`config.mk`:
```
export PLATFORM = ihp-sg13g2
export DESIGN_NAME = uart_tx_arbiter
export DESIGN_NICKNAME = d
export VERILOG_FILES = /design/src/rtl/uart_tx_arbiter.sv
export SDC_FILE = /design/constraint.sdc
export NUM_CORES = 1
export LEC_CHECK = 0
export BUFFER_PORTS_ARGS = -buffer_cell sg13g2_buf_1
export CORE_ASPECT_RATIO = 1.5
export CORE_UTILIZATION = 55
export DETAILED_ROUTE_END_ITERATION = 7
export GPL_ROUTABILITY_DRIVEN = 0
export HOLD_SLACK_MARGIN = 0.12
export PLACE_DENSITY = 0.82
export REMOVE_ABC_BUFFERS = 1
export SETUP_SLACK_MARGIN = 0.05
export SKIP_CTS_REPAIR_TIMING = 1
export SLEW_MARGIN = 20
export SYNTH_ARGS = -nofsm -noshare
export SYNTH_HDL_FRONTEND = slang
export SYNTH_SLANG_ARGS = --single-unit
```
`constraint.sdc`:
```
create_clock -name clk -period 1.8 [get_ports clk]
set_input_delay 0.36 -clock clk [delete_from_list [all_inputs] [get_ports clk]]
set_output_delay 0.36 -clock clk [all_outputs]
set_load 0.01 [all_outputs]
```
`src/rtl/uart_tx_arbiter.sv`:
```
// Round-robin arbiter sharing one uart_tx among NUM_REQ byte requesters, with a tx_done watchdog.
// Define UART_ARB_TAG_EN to precede each payload byte with an ASCII tag '0'+grant_id.
module uart_tx_arbiter #(
    parameter int unsigned NUM_REQ     = 4,
    parameter int unsigned TIMEOUT_CYC = 200000
) (
    input  logic                 clk,
    input  logic                 rst,
    input  logic [NUM_REQ-1:0]   req_valid,
    input  logic [8*NUM_REQ-1:0] req_data,
    output logic [NUM_REQ-1:0]   req_ready,
    output logic                 tx_start,
    output logic [7:0]           tx_data,
    input  logic                 tx_busy,
    input  logic                 tx_done,
    output logic [2:0]           grant_id,
    output logic                 active,
    output logic                 timeout_err
);

    localparam int unsigned     WD_W      = $clog2(TIMEOUT_CYC);
    localparam logic [WD_W-1:0] WD_LAST   = WD_W'(TIMEOUT_CYC - 1);
    localparam logic [2:0]      GRANT_RST = 3'(NUM_REQ - 1);

`ifdef UART_ARB_TAG_EN
    typedef enum logic [1:0] {S_IDLE, S_START, S_WAIT_DONE, S_TAG} state_t;
`else
    typedef enum logic [1:0] {S_IDLE, S_START, S_WAIT_DONE} state_t;
`endif

    state_t             state_q, state_d;
    logic [NUM_REQ-1:0] req_ready_q, req_ready_d;
    logic               tx_start_q, tx_start_d;
    logic [7:0]         tx_data_q, tx_data_d;
    logic [2:0]         grant_q, grant_d;
    logic               active_q;
    logic               timeout_err_q, timeout_err_d;
    logic [WD_W-1:0]    wd_q, wd_d;

`ifdef UART_ARB_TAG_EN
    logic [7:0]         payload_q, payload_d;
    logic               tag_phase_q, tag_phase_d;
`endif

    logic               lo_hit, hi_hit;
    logic [2:0]         lo_id, hi_id;
    logic [NUM_REQ-1:0] lo_oh, hi_oh;
    logic [7:0]         lo_byte, hi_byte;
    logic               win_hit;
    logic [2:0]         win_id;
    logic [NUM_REQ-1:0] win_oh;
    logic [7:0]         win_byte;

    // Lowest valid index above the last grant wins, else lowest valid index overall.
    always_comb begin
        lo_hit  = 1'b0;
        hi_hit  = 1'b0;
        lo_id   = '0;
        hi_id   = '0;
        lo_oh   = '0;
        hi_oh   = '0;
        lo_byte = '0;
        hi_byte = '0;
        for (int i = int'(NUM_REQ) - 1; i >= 0; i--) begin
            if (req_valid[i]) begin
                lo_hit    = 1'b1;
                lo_id     = 3'(i);
                lo_oh     = '0;
                lo_oh[i]  = 1'b1;
                lo_byte   = req_data[8*i +: 8];
                if (3'(i) > grant_q) begin
                    hi_hit    = 1'b1;
                    hi_id     = 3'(i);
                    hi_oh     = '0;
                    hi_oh[i]  = 1'b1;
                    hi_byte   = req_data[8*i +: 8];
                end
            end
        end
    end

    assign win_hit  = lo_hit;
    assign win_id   = hi_hit ? hi_id   : lo_id;
    assign win_oh   = hi_hit ? hi_oh   : lo_oh;
    assign win_byte = hi_hit ? hi_byte : lo_byte;

    // Next-state and registered-output logic.
    always_comb begin
        state_d       = state_q;
        req_ready_d   = '0;
        tx_start_d    = 1'b0;
        tx_data_d     = tx_data_q;
        grant_d       = grant_q;
        timeout_err_d = timeout_err_q;
        wd_d          = wd_q;
`ifdef UART_ARB_TAG_EN
        payload_d     = payload_q;
        tag_phase_d   = tag_phase_q;
`endif
        case (state_q)
            S_IDLE: begin
                if (win_hit && !tx_busy) begin
                    grant_d     = win_id;
                    req_ready_d = win_oh;
`ifdef UART_ARB_TAG_EN
                    tx_data_d   = 8'h30 + 8'(win_id);
                    payload_d   = win_byte;
                    state_d     = S_TAG;
`else
                    tx_data_d   = win_byte;
                    state_d     = S_START;
`endif
                end
            end
            S_START: begin
                tx_start_d = 1'b1;
                wd_d       = '0;
                state_d    = S_WAIT_DONE;
            end
`ifdef UART_ARB_TAG_EN
            S_TAG: begin
                tx_start_d  = 1'b1;
                wd_d        = '0;
                tag_phase_d = 1'b1;
                state_d     = S_WAIT_DONE;
            end
`endif
            S_WAIT_DONE: begin
                wd_d = wd_q + 1'b1;
                // tx_done wins over a coincident watchdog expiry
                if (tx_done) begin
`ifdef UART_ARB_TAG_EN
                    if (tag_phase_q) begin
                        tag_phase_d = 1'b0;
                        tx_data_d   = payload_q;
                        state_d     = S_START;
                    end else begin
                        state_d     = S_IDLE;
                    end
`else
                    state_d = S_IDLE;
`endif
                end else if (wd_q == WD_LAST) begin
                    timeout_err_d = 1'b1;
                    state_d       = S_IDLE;
`ifdef UART_ARB_TAG_EN
                    tag_phase_d   = 1'b0;
`endif
                end
            end
            default: state_d = S_IDLE;
        endcase
    end

    always_ff @(posedge clk or posedge rst) begin
        if (rst) begin
            state_q <= S_IDLE;
        end else begin
            state_q <= state_d;
        end
    end

    always_ff @(posedge clk or posedge rst) begin
        if (rst) begin
            req_ready_q   <= '0;
            tx_start_q    <= 1'b0;
            tx_data_q     <= 8'h00;
            grant_q       <= GRANT_RST;
            active_q      <= 1'b0;
            timeout_err_q <= 1'b0;
            wd_q          <= '0;
        end else begin
            req_ready_q   <= req_ready_d;
            tx_start_q    <= tx_start_d;
            tx_data_q     <= tx_data_d;
            grant_q       <= grant_d;
            active_q      <= (state_d != S_IDLE);
            timeout_err_q <= timeout_err_d;
            wd_q          <= wd_d;
        end
    end

`ifdef UART_ARB_TAG_EN
    always_ff @(posedge clk or posedge rst) begin
        if (rst) begin
            payload_q   <= 8'h00;
            tag_phase_q <= 1'b0;
        end else begin
            payload_q   <= payload_d;
            tag_phase_q <= tag_phase_d;
        end
    end
`endif

    assign req_ready   = req_ready_q;
    assign tx_start    = tx_start_q;
    assign tx_data     = tx_data_q;
    assign grant_id    = grant_q;
    assign active      = active_q;
    assign timeout_err = timeout_err_q;

endmodule

```
After elaboration in Yosys (flattened, before gate mapping)
Index checks and enable logic that the tools add are counted.
- bits in registers: 38
- logic and storage cells: 74
- output and inout port bits: 18
- reductions and logical operators: 7
- order comparisons: 3
- bitwise logic cells: 1
- multiplexer cells: 51
- $add $sub $neg: 1
- equal/unequal tests: 3
- operators by type and width (kind ; number):
    8-bit 2-to-1 mux ; 11
    4-bit 2-to-1 mux ; 13
    18-bit case mux with 2 select lines ; 1
    3-bit 2-to-1 mux ; 8
    18-bit by 1-bit adder with 18-bit output (second input constant) ; 1
    18-bit equality test (second input constant) ; 1
    2-bit 2-to-1 mux ; 6
    1-bit 2-to-1 mux ; 11
    2-bit by 3-bit > comparator with 1-bit output (first input constant) ; 2
    2-bit case mux with 3 select lines ; 1
    2-bit nonzero test ; 2
    1-bit by 3-bit > comparator with 1-bit output (first input constant) ; 1
    3-bit AND reduction ; 1
    2-bit by 1-bit equality test with 1-bit output (second input constant) ; 1
    2-bit equality test (second input constant) ; 1
    2-bit zero test ; 1
    2-bit AND reduction ; 1
    1-bit logical AND ; 1
    1-bit zero test ; 1
    1-bit NOT ; 1

Longest topological paths before layout
Gate-level depths: netlist of the first run.
- word-level depth: 10
- gate-level depth with buffers: 7

Least setup slack after synthesis of the first run
Ideal clock, no wire load.
- path type: input-to-reg
- from: input req_valid[1]
- to: register tx_data_q[0], in the netlist tx_data[0]
- data arrival time: 1.054 ns
- path buffers: 2
- cell stages on the path: 6
- setup slack: 0.627 ns
- cells stage by stage: or2_1 o21ai_1 buf_2 buf_1 nand2b_1 a21o_1
- cells in the longest elaborated chain, start to end: 4
- RTL lines (item ; RTL line ; source):
    start, declared ; 9 ; input logic [NUM_REQ-1:0] req_valid,
    1-bit 2-to-1 mux (2 in series) ; 65 ; if (req_valid[i]) begin
    1-bit logical AND ; 102 ; if (win_hit && !tx_busy) begin
    2-bit AND reduction (no line) ; - ;
    end signal, assigned ; 175 ; tx_data_q <= tx_data_d;
    end, declared ; 34 ; logic [7:0] tx_data_q, tx_data_d;
Parallel ways exist; a longest one is shown, timed or not.
A chain may end at the register's enable or synchronous reset.

Worst setup path after layout of the first run
- from: register state_q[1]
- to: register tx_data_q[0], in the netlist tx_data[0]
- cells in the longest elaborated chain, start to end: 2
- RTL lines (item ; RTL line ; source):
    start, declared ; 31 ; state_t state_q, state_d;
    start signal, assigned ; 159 ; state_q <= state_d;
    2-bit zero test ; 100 ; case (state_q)
    2-bit AND reduction (no line) ; - ;
Every way passes these cells.

==> metrics.txt, run 1 <==
LEAKAGE=170 nW; total CTS buffers=9; Final ANT Viol Nets=0; htree depth=3; number of remaining DRC errors=0; post-DP HPWL=6.55 mm; P per Cell Area=543 nW/um^2; initial antenna violation count=0; Slew HR=between 80% and 90%; maxcap violations=0; #FFs+latches synth=37; IO Count=58; Vias=around 2300; PnR Total Power=2.57 mW; Fillers=around 380; Tap Count=0; final hold viol count=0; Clock Latency Late Sink=0.22 ns; first-pass GRT wire length=~13 mm; Final Cycle Share=77.8%; Routed WL per cell=21.8 um; setup TNS=0 ns; ant diodes=0; fin nets=408; Layout Area Growth over Synthesis=15.1%; Sink Count=37; GRT overflow=0; Top delay family on crit path=simple AND/OR/NAND/NOR gates; Via density=6.25; Initial Util=a little under three fifths; Synth Cell Area=approximately 4100 sq um; Clock transition at path regs=0.04 ns; die height=141 um; Crit-path slowest cell=o21ai_1; global-route usage over all layers=8.14%; Netlist cell types=28; fmax=714 MHz; Post-Route WL=8.05 mm; Seq/Total Area, Yosys=44.1%; RSZ-0062 raised after global routing=false; endpoint class of the critical path=register; max-fanout violation count=0; Worst Setup Path Type=reg2reg; Max Buffers Root-to-Sink=2; crit path max fanout=8; syn_area_per_cell=about 14 sq um; status=completed; First DRT Iteration DRCs=172; VDD IR max=8.39 mV; setup violators final=0; fin. max-slew vios=0; Bufs and invs on worst path=1; Worst EP arrival=roughly 1.5 ns; vias in the first global route=roughly 2200; DR pass1 iterations=4; CP startpoint kind=register; die extent in x=106 um; I/O Buffers=56; die area=14900 sq um; worst hold path class=reg2reg; CTS tree=done; Synth Warn #=1; pin count of the biggest net entering global routing=9; clk_skew=roughly 0.0054 ns; Core ar.=a little over 7000 sq um; cells along the critical path=nor3_1 > o21ai_1 > buf_1 > nor4_1 > a21o_1; standard-cell row count=27; CP max stage delay=0.28 ns; Post-Synthesis Cells=291; share of layout cells above drive strength 1=under 10%; Root Buffer=buf_4; actual slew at the worst max-slew pin=0.362 ns; Worst Path Required=1.90 ns; Final Critical Period=1.40 ns
==> report_power, final <==
| part | switching [mW] | internal (mW) | total (mW) |
|---|---|---|---|
| Clock | 0.186 | 0.188 | 0.374 |
| Combinational | 0.436 | 0.301 | 0.737 |
| Sequential | 0.0895 | 1.37 | 1.46 |
| Total | 0.711 | 1.86 | 2.57 |
==> sequential cells by signal, summed over array words and instances (netlist names) <==
register / flops
state_q: 2
timeout_err: 1
req_ready: 4
grant_id: 2
tx_data: 8
active: 1
wd_q: 18
tx_start: 1
==> cell usage in the layout (no fill, tap or decap) <==
cell type  count
or3_2          1
nor2b_1        4
buf_1         86
a221oi_1      10
nand4_1        5
tielo          1
nand2_1       21
nand3b_1       4
nand3_1       11
o21ai_1       32
and2_1         8
mux2_1         2
nor3_1        18
or2_1          4
nand2b_1      18
and3_1         1
buf_4          9
dfrbpq_1      37
nor4_2         1
nor2_1        11
and4_1         3
a22oi_1        7
a21o_1        11
nor2_2         1
inv_1         36
nor4_1        11
a21oi_1       15
or2_2          1
==> worst paths after layout <==
check | startpoint | endpoint | slack, ns | cells past startpoint
hold reg to reg | timeout_err | timeout_err | 0.29 | 1
max in group asynchronous | rst | tx_data[6] | 0.95 | 4
setup reg to reg | state_q[1] | tx_data[0] | 0.40 | 5
min in group asynchronous | rst | tx_data[5] | 0.38 | 2
setup / recovery | state_q[1] | tx_data[0] | 0.40 | 5
hold / removal | timeout_err | timeout_err | 0.29 | 1
==> through the flow <==
| stage | setup WS, ns | instance area (sq um) | util, % | cells | hold slack, ns |
|---|---|---|---|---|---|
| floorplan | 0.112 | 3970 | - | 271 | 0.291 |
| global placement | 0.315 | 4590 | 64.2 | 357 | 0.274 |
| detailed placement | 0.274 | 4590 | 64.2 | 357 | 0.278 |
| CTS | 0.391 | 4740 | 66.2 | 369 | 0.289 |
| global route | 0.212 | 4740 | 66.2 | 369 | 0.295 |
| finish | 0.400 | 4740 | 66.2 | 369 | 0.286 |
==> logic make-up (layout without fill, tap and decap cells) <==
family	after synthesis	in the layout	synth area share, %
AND/OR/NAND/NOR	123	123	27.8
buffers and inverters	53	131	7.98
flip-flops	37	37	44.1
multiplexers	2	2	0.882
other	1	1	0.176
AO/OA/AOI/OAI	75	75	19.1
==> per-layer routing <==
metal	vias up	wire length (um)	track usage (%)
Metal4	0	430	0.129
Metal2	1017	4330	22.4
Metal3	92	3290	11.3
Metal5	-	0	0
Metal1	1199	-	-
==> cells in the mapped netlist <==
cell type   n  share of area (%)
a21o_1     11                3.4
a21oi_1    15                3.3
a221oi_1   10                3.5
a22oi_1     7                1.8
and2_1      8                1.8
and3_1      1               0.31
and4_1      3                1.1
buf_1      18                3.2
buf_2       2               0.44
dfrbpq_1   37                 44
inv_1      33                4.4
mux2_1      2               0.88
nand2_1    21                3.7
nand2b_1   18                4.0
nand3_1    11                2.4
nand3b_1    4                1.2
nand4_1     5                1.3
nor2_1     11                1.9
nor2_2      1               0.26
nor2b_1     4               0.88
nor3_1     18                4.0
nor4_1     11                2.9
nor4_2      1               0.53
o21ai_1    32                7.1
or2_1       4               0.88
or2_2       1               0.26
or3_2       1               0.35
tielo       1               0.18
==> cell type report <==
| cell class | instances | area [sq um] | area share (%) |
|---|---|---|---|
| clock inverters | 3 | 16.3 | 0.345 |
| clock buffers | 9 | 131 | 2.76 |
| tie cells | 1 | 7.26 | 0.153 |
| multi-input cells | 200 | 1970 | 41.5 |
| flip-flops and latches | 37 | 1810 | 38.3 |
| inverters | 33 | 180 | 3.79 |
| repair buffers | 86 | 624 | 13.2 |
No activity file was read; power rests on OpenSTA's default activity.
==> inputs of run 2 (changes only) <==
==> constraint.sdc (replaced) <==
create_clock -name clk -period 1.4 [get_ports clk]
set_input_delay 0.28 -clock clk [delete_from_list [all_inputs] [get_ports clk]]
set_output_delay 0.28 -clock clk [all_outputs]
set_load 0.01 [all_outputs]
==> run 2 against run 1 <==
Hold slack got worse by 0.0047 ns. Register-to-register slack worse by 0.21 ns. Maximum frequency is 15% higher. Final cell count increased by 2.2%. Highest routed layer unchanged.
==> metrics.txt, run 2 (synthesis gave the netlist of run 1 again) <==
status=completed; DR pass1 iterations=4; Worst R2R Start=wd_q[2]; setup slack after layout=0.185 ns; First DRT Iteration DRCs=112; vias in the first global route=around 2200; routed length on Metal3=3.17 mm; Final Critical Period=1.22 ns; endpoint class of the critical path=register; Initial Util=57.5%; post-DP HPWL=~6.4 mm; Final ANT Viol Nets=0; max-fanout violation count=0; pre-CTS setup slack=0.0866 ns; die extent in x=approximately 110 um; Routed WL per cell=20.5 um; die area=14900 sq um; die height=141 um; Layout Area Growth over Synthesis=17.4%; Sink Count=37; number of remaining DRC errors=0; Hold Slack=0.282 ns; Clock transition at path regs=about 0.04 ns; RSZ-0062 raised after global routing=false; initial antenna violation count=0; Final Cycle Share=between 80% and 90%; Biggest register=wd_q; fin nets=416; IO Count=58; area occupied by multi-input gates=1970 sq um; worst hold endpoint=tx_data[7]; fin. max-slew vios=0; worst reg2reg path depth=6; reg-to-reg endpoint=wd_q[10]; maxcap violations=0; share of layout cells above drive strength 1=5.57%; VDD IR max=6.21 mV; WHS Path Cells=4; pin count of the biggest net entering global routing=9; Tap Count=0; r2r setup slk=around 0.18 ns; standard-cell row count=27; setup violators final=0; Hold Crit Start=req_data[31]; crit path max fanout=6; CP startpoint kind=register; global-route usage over all layers=7.73%; total CTS buffers=9; actual slew at the worst max-slew pin=0.253 ns; commonest non-fill, non-tap cell in the layout=buf_1; CTS tree=done; WL Metal4=494 um; Via density=about 6.1; Worst Path Required=1.50 ns; Vias=2292; Post-Route WL=roughly 7.7 mm; fmax=823 MHz; I/O Buffers=56; final hold viol count=0; GRT overflow=0; htree depth=3; Max Buffers Root-to-Sink=2; LEAKAGE=about 160 nW; worst hold path class=in2reg; ant diodes=0; clk_skew=between 0.005 and 0.006 ns; Clock Latency Late Sink=0.22 ns; P per Cell Area=690 nW/um^2; most frequent cells in the layout=86 x buf_1, 37 x dfrbpq_1, 36 x inv_1; max reg flops=18; Worst EP arrival=1.32 ns; first-pass GRT wire length=12.8 mm; Metal2 Wirelength=4.08 mm; Placed Cells=365; Finished Layout Cells=377; Fillers=372; Root Buffer=buf_4; Slew HR=89.9%; Core ar.=7150 sq um; register area=1810 sq um; Worst Setup Path Type=reg2reg
run 2: per-stage QoR:
| stage | TNS, ns | utilization (%) | total power, mW | area, sq um |
|---|---|---|---|---|
| floorplan | -2.23 | - | 2.46 | 3970 |
| global placement | 0 | 65.5 | 2.86 | 4680 |
| detailed placement | 0 | 65.5 | 2.88 | 4680 |
| CTS | 0 | 67.5 | 3.36 | 4830 |
| global route | 0 | 67.5 | 3.56 | 4830 |
| finish | 0 | 67.5 | 3.33 | 4830 |
run 2: final cells by class:
class | count | share of cell area [%]
Inverter | 33 | 3.72
Timing Repair Buffer | 94 | 14.8
Multi-Input combinational cell | 200 | 40.7
Clock buffer | 9 | 2.70
Sequential cell | 37 | 37.5
Clock inverter | 3 | 0.338
Tie cell | 1 | 0.150
run 2: worst max-delay path by stage:
stage,startpoint,end,slack (ns),cells past startpoint
floorplan,req_valid[1],tx_data[0],-0.21,5
CTS,wd_q[3],wd_q[10],0.19,6
global route,grant_id[1],tx_data[0],0.06,7
global placement,req_valid[1],tx_data[6],0.11,7
detailed placement,req_valid[1],tx_data[6],0.09,7
finish,wd_q[2],wd_q[10],0.18,6
run 2: per-layer routing:
layer | share of wire, % | global-route usage (%) | vias up
Metal5 | 0 | 0 | -
Metal4 | 6.4 | 0.0323 | 0
Metal3 | 41 | 11.4 | 83
Metal2 | 53 | 20.6 | 998
Metal1 | - | - | 1211
run 2: power by group:
part           switching [mW]  internal, mW
Combinational           0.575         0.420
Sequential              0.100          1.77
Clock                   0.227         0.241
Total                   0.902          2.43
run 2: critical path, stage by stage, from the launching register on:
cell and delay (ns):
dfrbpq_1 0.23, nand4_1 0.22, buf_1 0.14, nor3_1 0.23, a21oi_1 0.12, a221oi_1 0.11, inv_1 0.05
